--- src/rtl/pc_run_ctrl.sv ---
// Run/stall sequencer for the program counter: turns the Start handshake and decode flags
// into one-hot PC commands, holds the PC across memory operations and counts retirements.
module pc_run_ctrl #(
  parameter int unsigned STALL_CYCLES = 4,
  parameter int unsigned CW           = 3
) (
  input  logic          Clk,
  input  logic          ResetN,
  input  logic          Start,
  input  logic          MemOp,
  input  logic          Halt,
  input  logic          Jen,
  input  logic          Zero,
  output logic          PcClr,
  output logic          PcInc,
  output logic          PcLoad,
  output logic          Busy,
  output logic          Done,
  output logic [CW-1:0] StallCnt,
  output logic [15:0]   InstrCount
);

  typedef enum logic [2:0] {
    StIdle,
    StArmed,
    StRun,
    StStall,
    StDone
  } state_e;

  localparam bit            UseStall = (STALL_CYCLES > 1);
  localparam logic [CW-1:0] LastCnt  = CW'(STALL_CYCLES - 1);

  state_e        state_q, state_d;
  logic [CW-1:0] cnt_q, cnt_d;
  logic [15:0]   icnt_q, icnt_d;
  logic          done_q, done_d;
  logic          retire;
  logic          icnt_inc;
  logic          icnt_clr;

  always_comb begin
    state_d  = state_q;
    cnt_d    = cnt_q;
    PcClr    = 1'b0;
    PcInc    = 1'b0;
    PcLoad   = 1'b0;
    retire   = 1'b0;
    icnt_inc = 1'b0;
    icnt_clr = 1'b0;

    case (state_q)
      StIdle: begin
        if (Start) state_d = StArmed;
      end
      StArmed: begin
        PcClr = 1'b1;
        if (!Start) begin
          state_d  = StRun;
          icnt_clr = 1'b1;
        end
      end
      StRun: begin
        if (Start) begin
          state_d = StArmed;
        end else if (Halt) begin
          state_d  = StDone;
          icnt_inc = 1'b1;
        end else if (MemOp && UseStall) begin
          state_d = StStall;
          cnt_d   = CW'(1);
        end else begin
          retire = 1'b1;
        end
      end
      StStall: begin
        // Halt is deliberately not decoded here; the instruction is held stable.
        if (Start) begin
          state_d = StArmed;
          cnt_d   = '0;
        end else if (cnt_q < LastCnt) begin
          cnt_d = cnt_q + CW'(1);
        end else begin
          retire  = 1'b1;
          cnt_d   = '0;
          state_d = StRun;
        end
      end
      StDone: begin
        if (Start) state_d = StArmed;
      end
      default: state_d = StIdle;
    endcase

    if (retire) begin
      PcLoad   = Jen & Zero;
      PcInc    = ~(Jen & Zero);
      icnt_inc = 1'b1;
    end

    // Saturating retirement counter.
    if (icnt_clr) begin
      icnt_d = '0;
    end else if (icnt_inc && (icnt_q != 16'hFFFF)) begin
      icnt_d = icnt_q + 16'd1;
    end else begin
      icnt_d = icnt_q;
    end

    if (state_d == StDone) begin
      done_d = 1'b1;
    end else if (state_d == StArmed) begin
      done_d = 1'b0;
    end else begin
      done_d = done_q;
    end
  end

  always_ff @(posedge Clk) begin
    if (!ResetN) begin
      state_q <= StIdle;
      cnt_q   <= '0;
      icnt_q  <= '0;
      done_q  <= 1'b0;
    end else begin
      state_q <= state_d;
      cnt_q   <= cnt_d;
      icnt_q  <= icnt_d;
      done_q  <= done_d;
    end
  end

  assign Busy       = (state_q == StRun) || (state_q == StStall);
  assign Done       = done_q;
  assign StallCnt   = cnt_q;
  assign InstrCount = icnt_q;

endmodule

--- config.mk ---
export PLATFORM = ihp-sg13g2
export DESIGN_NAME = pc_run_ctrl
export DESIGN_NICKNAME = d
export VERILOG_FILES = /design/src/rtl/pc_run_ctrl.sv
export SDC_FILE = /design/constraint.sdc
export NUM_CORES = 1
export LEC_CHECK = 0
export ABC_AREA = 1
export ABC_CLOCK_PERIOD_IN_PS = 1950
export BUFFER_PORTS_ARGS = -buffer_cell sg13g2_buf_4
export CORE_MARGIN = 30
export CORE_UTILIZATION = 55
export CTS_CLUSTER_DIAMETER = 30
export DETAILED_ROUTE_END_ITERATION = 8
export PLACE_DENSITY_LB_ADDON = 0.08
export SYNTH_ARGS = -nofsm -noshare
export SYNTH_HDL_FRONTEND = slang
export SYNTH_SLANG_ARGS = --single-unit
--- constraint.sdc ---
create_clock -name Clk -period 1.95 [get_ports Clk]
set_input_delay 0 -clock Clk [delete_from_list [all_inputs] [get_ports Clk]]
set_output_delay 0 -clock Clk [all_outputs]
set_load 0.03 [all_outputs]
==> results by group, run 1 <==
Routing
  – Via count: between 1000 and 1500
  – Routed WL per cell: 20.5 um
  – Initial drt markers: 89
  – Pre-antenna DRT Iters: 4
  – Via/cell ratio: ~5.4
  – Drc violations: 0
  – Final ANT Viol Nets: 0
  – Final WL: just under 5000 um

Clock tree
  – CTS tree: done
  – Clock slew seen by the registers of the worst setup and hold paths: approximately 0.070 ns
  – Clk Latency, worst-skew pair: about 0.19 ns
  – Longest Clk Path Bufs: 2
  – CTS H-tree depth: 2
  – TritonCTS Sinks: 22
  – Root Buffer: buf_2
  – Clock buffer count from CTS: 5

Critical path
  – Setup crit start kind: flip-flop
  – Worst Setup SP: InstrCount[1]$_SDFFE_PP0P_
  – Worst path cell trace: nand2_2, nor3_2, nand4_1, nor3_2, nand4_1, nor3_2, nand3_1, nand2_2, buf_2, nand2_1, a21oi_1
  – Critical path required time: approximately 2 ns
  – CP arrival: roughly 1.8 ns
  – Worst-path maximum fanout: 5
  – Reg2reg path depth: 11
  – CP Capture Type: flip-flop
  – CP max stage delay: 0.23 ns
  – Start of the worst register-to-register path: InstrCount[1]$_SDFFE_PP0P_
  – Most frequent CP cell: nor3_2
  – Reg-to-reg setup timing slack: ~0.16 ns
  – Setup crit end: InstrCount[12]$_SDFFE_PP0P_
  – RR Endpoint: InstrCount[12]$_SDFFE_PP0P_
  – Critical path's slowest cell: dfrbpq_2
  – WS Path Type: reg2reg

Layout
  – Fillers: between 200 and 250
  – Final Cell Area: 3130 um^2
  – Area Growth Syn to Fin: 28.5%
  – Layout cell share with drive strength beyond 1: 0.229
  – Reg area: approximately 1100 um^2
  – Antenna diodes: 0
  – Final #Nets: 247
  – Multi-input gate area: about 1200 um^2
  – Post-layout util: 0.736
  – Final cell count without fillers: between 200 and 250

Power
  – Int Power: 0.695 mW
  – Leak pwr: between 80 and 90 nW
  – Peak VDD IR: roughly 2100 uV
  – Combinational share of power: 0.082
  – Net load switching power: 0.141 mW
  – Clk pwr share: 0.178
  – Switching portion of total power: 0.169
  – PD cells: about 270 nW/um^2
  – Seq pwr share: 0.740

Placement
  – Cell area after placement: 3000 um^2
  – Gpl congestion: approximately 0.5
  – DP Wirelength: 4030 um
  – Setup Slack @ Placement: 0.0250 ns
  – Placed cell count: around 230
  – I/O Buffers: 29

Synth
  – Ys Warns: 1
  – Seq/Total Area, Yosys: 0.442
  – Mean Syn Cell Area: roughly 14 um^2
  – Yosys cell types: 25
  – Synth Register Bits: 22
  – Synthesized area: between 2000 and 2500 um^2
  – Post-Synthesis Cells: about 170

Global routing
  – First-pass GRT wire length: between 7000 and 8000 um
  – Grt ovf: 0
  – Initial antenna violation count: 0
  – Vias in the first global route: around 1300
  – Largest net degree at the start of global routing: 9
  – GRT Util Overall: 0.0433

Floorplan
  – Tapcells: 0
  – Num ports: 31
  – Total core area: roughly 4300 um^2
  – DIE WIDTH: between 100 and 150 um
  – FP Rows: 17
  – Initial Util: 0.573
  – Chip Height: around 130 um
  – Die footprint: 16000 um^2

STA
  – Max Clk Rate: between 500 and 600 MHz
  – Setup-failing EPs final: 0
  – Slew @ Worst Pin: between 0.2 and 0.25 ns
  – Post-route minimum period: roughly 1.8 ns
  – Worst Slack Setup Final: around 0.16 ns
  – Clk_skew: ~0.012 ns
  – Final setup TNS: 0 ns
  – Final hold viol count: 0
  – Max-fanout violation count: 0
  – Slew margin rel.: 0.914
  – Tcrit/Tclk final: 0.916
  – Slew Viols, Final: 0

Min path
  – Worst Hold Class: in2reg

Status
  – Outcome: finished clean

Job
  – Max-Cap Viols: 0
==> placed cells by master (no fill, tap or decap), types with 4 or more instances in the layout <==
cell type and count:
buf_4 29, nand2_1 24, tiehi 22, nor2_1 21, inv_1 20, nand3_1 20
dfrbpq_1 19, buf_1 13, xnor2_1 11, a21oi_1 10, nor2_2 9, o21ai_1 7
buf_2 6, nand4_1 5, nand2b_1 4
==> logic make-up (layout without fill, tap and decap cells) <==
logic type | Yosys count | in the layout | share of synthesized area
buf+inv | 25 | 71 | 0.0752
flops | 22 | 22 | 0.442
other cells | 2 | 23 | 0.00595
compound gates | 19 | 19 | 0.0721
simple gates | 94 | 94 | 0.339
xor+xnor | 11 | 11 | 0.0655
==> flip-flops by register name (all words and copies together), names as in the netlist <==
| name | cells |
|---|---|
| InstrCount | 16 |
| state_q | 3 |
| StallCnt | 2 |
| Done | 1 |
==> worst min path at each step <==
stage,startpoint,to,slack (ns),cells after the start
floorplan,ResetN,state_q[0]$_SDFF_PN0_,0.09,1
global placement,ResetN,state_q[0]$_SDFF_PN0_,0.17,2
detailed placement,ResetN,state_q[0]$_SDFF_PN0_,0.17,2
CTS,Start,StallCnt[0]$_SDFFE_PN0P_,0.04,3
global route,Start,StallCnt[0]$_SDFFE_PN0P_,0.05,3
finish,Start,StallCnt[0]$_SDFFE_PN0P_,0.05,3
==> area by class of cell <==
| cell class | count | share of cell area |
|---|---|---|
| Multi-Input combinational cell | 124 | 0.371 |
| Sequential cell | 22 | 0.346 |
| Timing Repair Buffer | 44 | 0.173 |
| Tie cell | 23 | 0.0533 |
| Inverter | 20 | 0.0394 |
| Clock buffer | 5 | 0.0145 |
| Clock inverter | 2 | 0.00347 |
==> synthesized netlist by cell type <==
library cell | instances | share of area
a21oi_1 | 10 | 0.037
a22oi_1 | 2 | 0.0089
and2_1 | 1 | 0.0037
and3_1 | 1 | 0.0052
buf_1 | 3 | 0.0089
buf_4 | 1 | 0.0060
buf_8 | 1 | 0.0097
dfrbpq_1 | 22 | 0.44
inv_1 | 18 | 0.040
inv_2 | 1 | 0.0030
inv_8 | 1 | 0.0074
nand2_1 | 24 | 0.071
nand2_2 | 3 | 0.013
nand2b_1 | 4 | 0.015
nand3_1 | 20 | 0.074
nand4_1 | 5 | 0.022
nor2_1 | 21 | 0.063
nor2_2 | 9 | 0.040
nor2b_1 | 1 | 0.0037
nor3_1 | 2 | 0.0074
nor3_2 | 3 | 0.020
o21ai_1 | 7 | 0.026
tiehi | 1 | 0.0030
tielo | 1 | 0.0030
xnor2_1 | 11 | 0.065
==> worst max-delay path: cells and delay by family, from the launching register on <==
kind | cells | cell delay, ns
buffers and inverters | 1 | 0.12
flip-flops | 1 | 0.23
AO/OA/AOI/OAI | 1 | 0.08
AND/OR/NAND/NOR | 9 | 1.22
==> power by group through the flow <==
stage               combinational [mW]  sequential [mW]  clock (mW)
floorplan                       0.0372            0.633           0
global placement                0.0638            0.630           0
detailed placement              0.0656            0.631           0
CTS                             0.0671            0.618       0.156
global route                    0.0760            0.618       0.169
finish                          0.0685            0.619       0.149
==> timing repair <==
action	in CTS	in global routing
setup endpoints to repair	2	12
gates cloned	0	0
setup buffers	1	6
gates resized for setup	0	3
endpoints found under the hold margin	3	0
pin swaps	0	4
hold buffers	1	0
==> metrics by stage <==
| step | power, mW | hold slack, ns |
|---|---|---|
| 3_5_place_dp | 0.696 | 0.174 |
| 3_3_place_gp | 0.694 | 0.173 |
| 6_report | 0.837 | 0.0541 |
| 4_1_cts | 0.841 | 0.0446 |
| 2_1_floorplan | 0.671 | 0.0913 |
| 5_1_grt | 0.863 | 0.0496 |
==> metal layers <==
layer	wire, um	part of all wire	vias to the layer above	GRT usage
Metal1	-	-	687	-
Metal2	2490	0.51	562	0.107
Metal3	2170	0.44	46	0.0686
Metal4	248	0.051	0	0.00231
Metal5	0	0	-	0
Note: power is estimated with default switching activity, not from simulation.
==> run 2: changes to the inputs <==
--- a/config.mk
+++ b/config.mk
@@ -7,10 +7,12 @@
 export LEC_CHECK = 0
 export ABC_AREA = 1
 export ABC_CLOCK_PERIOD_IN_PS = 1950
-export BUFFER_PORTS_ARGS = -buffer_cell sg13g2_buf_4
+export BUFFER_PORTS_ARGS = -buffer_cell sg13g2_buf_2
+export CAP_MARGIN = 20
 export CORE_MARGIN = 30
 export CORE_UTILIZATION = 55
 export CTS_CLUSTER_DIAMETER = 30
+export CTS_CLUSTER_SIZE = 4
 export DETAILED_ROUTE_END_ITERATION = 8
 export PLACE_DENSITY_LB_ADDON = 0.08
 export SYNTH_ARGS = -nofsm -noshare
==> run 2 against run 1 <==
Net effect: final cell count decreased by 1.7%; fmax is 1.1% lower; register-to-register slack lost 0.02 ns; critical path depth grew 1; flip-flop and latch count unchanged; clock skew fell by 0.0030 ns; highest routed layer unchanged; final area shrank 6.2%; global-route usage shrank 0.051 points; utilization is 4.6 points lower; power fell by 0.85%; combinational power shrank 10%; critical path type unchanged; die area is the same.
==> results by group, run 2 (same netlist as run 1, synthesis figures left out) <==
Clock tree
  – Clk Latency, worst-skew pair: 0.20 ns (about the same)
  – CTS H-tree depth: 2 (unchanged)
  – TritonCTS Sinks: 22 (unchanged)
  – CTS tree: done
  – Clock slew seen by the registers of the worst setup and hold paths: 0.07 ns (about the same)
  – Clock buffer count from CTS: 5 (unchanged)
  – Root Buffer: buf_2
  – Longest Clk Path Bufs: 2 (unchanged)

Critical path
  – Critical path required time: 2.03 ns (+0.03 ns)
  – Reg2reg path depth: 12 (+1)
  – RR Endpoint: InstrCount[2]$_SDFFE_PP0P_
  – Start of the worst register-to-register path: InstrCount[1]$_SDFFE_PP0P_
  – Worst Setup SP: InstrCount[1]$_SDFFE_PP0P_
  – Setup crit start kind: flip-flop
  – Reg-to-reg setup timing slack: 0.14 ns (-0.02 ns)
  – CP arrival: 1.89 ns (+0.05 ns)
  – CP Capture Type: flip-flop
  – Setup crit end: InstrCount[2]$_SDFFE_PP0P_
  – Worst-path maximum fanout: 8 (+3)
  – WS Path Type: reg2reg

Floorplan
  – FP Rows: 17 (unchanged)
  – Chip Height: 127 um (unchanged)
  – Tapcells: 0 (unchanged)
  – Initial Util: 0.573 (unchanged)
  – Die footprint: 16000 um^2 (unchanged)
  – Total core area: 4260 um^2 (unchanged)
  – Num ports: 31 (unchanged)
  – DIE WIDTH: 127 um (unchanged)

STA
  – Setup-failing EPs final: 0 (unchanged)
  – Final hold viol count: 0 (unchanged)
  – Final setup TNS: 0 ns (unchanged)
  – Post-route minimum period: 1.81 ns (+0.0191 ns)
  – Clk_skew: 0.00930 ns (-0.00295 ns)
  – Slew Viols, Final: 0 (unchanged)
  – Max Clk Rate: 554 MHz (-1.1%)
  – Max-fanout violation count: 0 (unchanged)
  – Tcrit/Tclk final: 0.926 (+0.00981)
  – Slew @ Worst Pin: 0.271 ns (+0.0545 ns)
  – Slew margin rel.: 0.892 (-0.0218)

Global routing
  – Grt ovf: 0 (unchanged)
  – Initial antenna violation count: 0 (unchanged)
  – First-pass GRT wire length: 7740 um (-0.46%)
  – GRT Util Overall: 0.0427 (-0.000506)
  – Largest net degree at the start of global routing: 9 (unchanged)
  – Vias in the first global route: 1290 (+1.6%)

Routing
  – Final ANT Viol Nets: 0 (unchanged)
  – Via/cell ratio: 5.34 (-1.1%)
  – Pre-antenna DRT Iters: 4 (unchanged)
  – Final WL: 4890 um (-0.45%)
  – Routed WL per cell: 20.7 um (+1.2%)
  – Drc violations: 0 (unchanged)
  – Via count: 1260 (-2.7%)
  – Initial drt markers: 62 (-30%)

Layout
  – Post-layout util: 0.691 (-0.0456)
  – Antenna diodes: 0 (unchanged)
  – Layout cell share with drive strength beyond 1: 0.216 (-0.0131)
  – Commonest non-fill, non-tap cell in the layout: buf_2
  – Highest-count cells in the layout ignoring fill and taps: buf_2, nand2_1, dfrbpq_1, tiehi, nor2_1
  – Area Growth Syn to Fin: 20.5%
  – Largest register FFs: 16 (unchanged)
  – Final #Nets: 243 (-1.6%)

Job
  – Max-Cap Viols: 0 (unchanged)

Placement
  – Gpl congestion: 0.516 (+2.1%)
  – I/O Buffers: 29 (unchanged)
  – DP Wirelength: 4000 um (-0.70%)

Power
  – Leak pwr: 92.1 nW (+6.5%)
  – Total chip power: 0.830 mW (-0.85%)
  – Peak VDD IR: 1840 uV (-12%)
  – PD cells: 282 nW/um^2 (+5.7%)

Min path
  – Worst Hold Class: in2reg

Status
  – Outcome: finished clean
run 2: stage by stage:
stage	setup slack (ns)	cells	hold WS [ns]	instance area, um^2
6_report	0.144	236	0.0575	2940
5_1_grt	-0.00588	236	0.0602	2940
4_1_cts	0.0979	234	0.0494	2920
3_5_place_dp	0.105	226	0.195	2850
3_3_place_gp	0.224	226	0.189	2850
2_1_floorplan	0.191	194	0.0913	2590
run 2: how the worst min path moves through the flow:
stage | cells past startpoint | start | slack [ns] | endpoint
after floorplan | 1 | ResetN | 0.09 | state_q[0]$_SDFF_PN0_
after detailed placement | 2 | ResetN | 0.19 | state_q[0]$_SDFF_PN0_
after global routing | 3 | Start | 0.06 | StallCnt[0]$_SDFFE_PN0P_
after global placement | 2 | ResetN | 0.19 | state_q[0]$_SDFF_PN0_
final | 3 | Halt | 0.06 | state_q[2]$_SDFF_PN0_
after CTS | 3 | Halt | 0.05 | state_q[2]$_SDFF_PN0_
run 2: repair_timing:
| item | 4_1_cts | 5_1_grt |
|---|---|---|
| endpoints found under the hold margin | 2 | 0 |
| setup buffers | 0 | 2 |
| setup endpoints to repair | 0 | 8 |
| hold buffers | 1 | 0 |
| resized for setup | 0 | 0 |
run 2: cell type report:
| class | instances | area, um^2 |
|---|---|---|
| repair buffers | 40 | 352 |
| tie cells | 23 | 167 |
| inverters | 20 | 123 |
| multi-input cells | 124 | 1160 |
| clock buffers | 5 | 45.4 |
| clock inverters | 2 | 10.9 |
| fillers | 230 | 1320 |
| flip-flops and latches | 22 | 1080 |
run 2: report_power, final:
| part | total [mW] | switching (mW) | internal, mW |
|---|---|---|---|
| logic | 0.0616 | 0.0411 | 0.0204 |
| clock network | 0.149 | 0.0947 | 0.0544 |
| registers | 0.619 | 0.00464 | 0.614 |
run 2: critical path, stage by stage (launching register included):
cell and delay, ns:
dfrbpq_1 0.25, nand2_2 0.10, nor3_2 0.14, nand4_1 0.20, nor3_2 0.11, nand4_1 0.15, nor3_2 0.16, nand3_1 0.15
buf_1 0.10, buf_1 0.14, nand3_1 0.06, nand2_1 0.06, nor2_1 0.07
run 2: routing by layer:
metal   GRT usage  vias up  routed length (um)
Metal5          0        -                   0
Metal4          0        0                  98
Metal3     0.0700       27                2160
Metal2      0.105      553                2620
Metal1          -      680                   -
==> run 3: changes to the inputs <==
--- a/config.mk
+++ b/config.mk
@@ -6,11 +6,13 @@
 export NUM_CORES = 1
 export LEC_CHECK = 0
 export ABC_AREA = 1
-export ABC_CLOCK_PERIOD_IN_PS = 1950
+export ABC_CLOCK_PERIOD_IN_PS = 2050
 export BUFFER_PORTS_ARGS = -buffer_cell sg13g2_buf_2
 export CAP_MARGIN = 20
+export CELL_PAD_IN_SITES_DETAIL_PLACEMENT = 1
+export CELL_PAD_IN_SITES_GLOBAL_PLACEMENT = 1
 export CORE_MARGIN = 30
-export CORE_UTILIZATION = 55
+export CORE_UTILIZATION = 42
 export CTS_CLUSTER_DIAMETER = 30
 export CTS_CLUSTER_SIZE = 4
 export DETAILED_ROUTE_END_ITERATION = 8
==> constraint.sdc (replaced) <==
create_clock -name Clk -period 2.05 [get_ports Clk]
set_input_delay 0 -clock Clk [delete_from_list [all_inputs] [get_ports Clk]]
set_output_delay 0 -clock Clk [all_outputs]
set_load 0.03 [all_outputs]
==> run 3 against run 2 <==
Net effect: clock-buffer cell count did not move; critical path type unchanged; first-iteration DRC count fell by 48%; critical path depth rose by 1; hold slack improved by 0.010 ns; power rose by 2.0%; via count fell by 0.16%; sequential power fell by 4.4%; non-clock buffer count rose by 7; clock power rose by 30%.
==> results by group, run 3 (same netlist as run 1, synthesis figures left out) <==
Min path
  – Hold Startpoint: Halt
  – Hold Path End: state_q[2]$_SDFF_PN0_
  – Worst Hold Class: in2reg
  – WHS Path Cells: 3 (unchanged)

STA
  – Slew margin rel.: 0.891 (about the same)
  – Tcrit/Tclk final: 0.949 (+0.0232)
  – Clk_skew: 0.00554 ns (-0.00376 ns)
  – Worst Slack Setup Final: 0.104 ns (-0.0402 ns)
  – Hold Worst Slack: 0.0677 ns (+0.0102 ns)
  – Slew @ Worst Pin: 0.272 ns (+0.00156 ns)
  – Slew Viols, Final: 0 (unchanged)
  – Setup-failing EPs final: 0 (unchanged)
  – Post-route minimum period: 1.95 ns (+0.140 ns)
  – Max Clk Rate: 514 MHz (-7.2%)
  – Final hold viol count: 0 (unchanged)
  – Max-fanout violation count: 0 (unchanged)

Routing
  – Via count: 1258 (-0.16%)
  – Drc violations: 0 (unchanged)
  – Pre-antenna DRT Iters: 4 (unchanged)
  – Final ANT Viol Nets: 0 (unchanged)
  – Routed WL per cell: 21.9 um (+5.7%)
  – Via/cell ratio: 5.18 (-3.0%)
  – Final WL: 5320 um (+8.8%)
  – Initial drt markers: 32 (-48%)

Floorplan
  – Total core area: 5730 um^2 (+35%)
  – Tapcells: 0 (unchanged)
  – FP Rows: 20 (+3)
  – Initial Util: 0.425 (-0.148)
  – Num ports: 31 (unchanged)
  – Chip Height: 136 um (+7.6%)
  – DIE WIDTH: 136 um (+7.6%)
  – Die footprint: 18500 um^2 (+16%)

Global routing
  – GRT Util Overall: 0.0395 (-0.00328)
  – Vias in the first global route: 1321 (+2.4%)
  – Largest net degree at the start of global routing: 9 (unchanged)
  – Grt ovf: 0 (unchanged)
  – First-pass GRT wire length: 8150 um (+5.3%)
  – Initial antenna violation count: 0 (unchanged)

Critical path
  – Worst-path maximum fanout: 4 (-4)
  – Setup crit start kind: flip-flop
  – Reg2reg path depth: 13 (+1)
  – RR Endpoint: InstrCount[0]$_SDFFE_PP0P_
  – CP arrival: 2.02 ns (+0.13 ns)
  – CP Capture Type: flip-flop
  – Start of the worst register-to-register path: InstrCount[1]$_SDFFE_PP0P_
  – Critical path required time: 2.12 ns (+0.09 ns)
  – WS Path Type: reg2reg
  – Reg-to-reg setup timing slack: 0.10 ns (-0.04 ns)

Power
  – Leak pwr: 154 nW (+67%)
  – Peak VDD IR: 2910 uV (+58%)
  – PD cells: 280 nW/um^2 (-0.84%)

Placement
  – I/O Buffers: 29 (unchanged)
  – DP Wirelength: 4260 um (+6.6%)
  – Setup Slack @ Placement: 0.0320 ns (-0.0732 ns)
  – Gpl congestion: 0.488 (-5.4%)

Layout
  – Antenna diodes: 0 (unchanged)
  – Final #Nets: 250 (+2.9%)
  – Commonest non-fill, non-tap cell in the layout: buf_2
  – Area Growth Syn to Fin: 24.0%
  – Highest-count cells in the layout ignoring fill and taps: buf_2, nand2_1, tiehi
  – Layout cell share with drive strength beyond 1: 0.222 (+0.00612)
  – Post-layout util: 0.527 (-0.163)
  – Largest register FFs: 16 (unchanged)

Job
  – Max-Cap Viols: 0 (unchanged)

Status
  – Outcome: finished clean

Clock tree
  – Root Buffer: buf_4
  – Clock buffer count from CTS: 5 (unchanged)
  – CTS tree: done
  – Clock slew seen by the registers of the worst setup and hold paths: 0.05 ns (-0.02 ns)
  – Clk Latency, worst-skew pair: 0.19 ns (about the same)
  – TritonCTS Sinks: 22 (unchanged)
  – Longest Clk Path Bufs: 2 (unchanged)
  – CTS H-tree depth: 2 (unchanged)
==> run 3: area by class of cell <==
type,count,area [um^2]
repair buffers,47,405
clock inverters,2,10.9
tie cells,23,167
fillers,438,2710
multi-input cells,124,1160
inverters,20,123
clock buffers,5,72.6
flip-flops and latches,22,1080
==> run 3: metal layers <==
| layer | up-vias | wire (um) | track usage |
|---|---|---|---|
| Metal2 | 558 | 3190 | 0.104 |
| Metal4 | 0 | 34 | 0 |
| Metal3 | 11 | 2100 | 0.0590 |
| Metal1 | 689 | - | - |
| Metal5 | - | 0 | 0 |
==> run 3: worst max-delay path, cell delays in order (launching register included) <==
cell	delay [ns]
dfrbpq_2	0.21
nand2_2	0.08
nor3_2	0.12
nand4_1	0.21
nor3_2	0.12
nand4_1	0.22
nor3_2	0.20
nand3_1	0.21
nand2_2	0.14
buf_1	0.10
buf_1	0.07
nand2_1	0.05
nand2_1	0.04
nor2_1	0.04
==> run 3: power by group <==
| group | total (mW) | switching (mW) | internal, mW |
|---|---|---|---|
| registers | 0.592 | 0.00436 | 0.588 |
| clock network | 0.194 | 0.101 | 0.0930 |
| logic | 0.0597 | 0.0399 | 0.0198 |
| total | 0.846 | 0.145 | 0.701 |
==> run 3: worst max-delay path by stage <==
stage | startpoint | to | slack [ns] | cells past startpoint
2_1_floorplan | InstrCount[1]$_SDFFE_PP0P_ | InstrCount[9]$_SDFFE_PP0P_ | 0.29 | 12
5_1_grt | InstrCount[0]$_SDFFE_PP0P_ | InstrCount[0]$_SDFFE_PP0P_ | -0.03 | 13
6_report | InstrCount[1]$_SDFFE_PP0P_ | InstrCount[0]$_SDFFE_PP0P_ | 0.10 | 13
3_5_place_dp | InstrCount[1]$_SDFFE_PP0P_ | InstrCount[6]$_SDFFE_PP0P_ | 0.03 | 12
3_3_place_gp | InstrCount[2]$_SDFFE_PP0P_ | InstrCount[3]$_SDFFE_PP0P_ | 0.15 | 12
4_1_cts | InstrCount[2]$_SDFFE_PP0P_ | InstrCount[4]$_SDFFE_PP0P_ | 0.01 | 12
==> run 3: what timing repair did <==
item / 4_1_cts / 5_1_grt
resized for setup: 0 / 3
endpoints found under the hold margin: 2 / 0
hold buffers: 1 / 0
setup buffers: 0 / 11
endpoints found under the setup margin: 0 / 13
==> run 3: stage by stage <==
step                std cells  power (mW)  instance area (um^2)  TNS [ns]
finish                    243       0.846                  3020         0
global route              243       0.876                  3020   -0.0392
CTS                       233       0.854                  2940         0
detailed placement        225       0.658                  2840         0
global placement          225       0.656                  2840         0
floorplan                 194       0.638                  2590         0
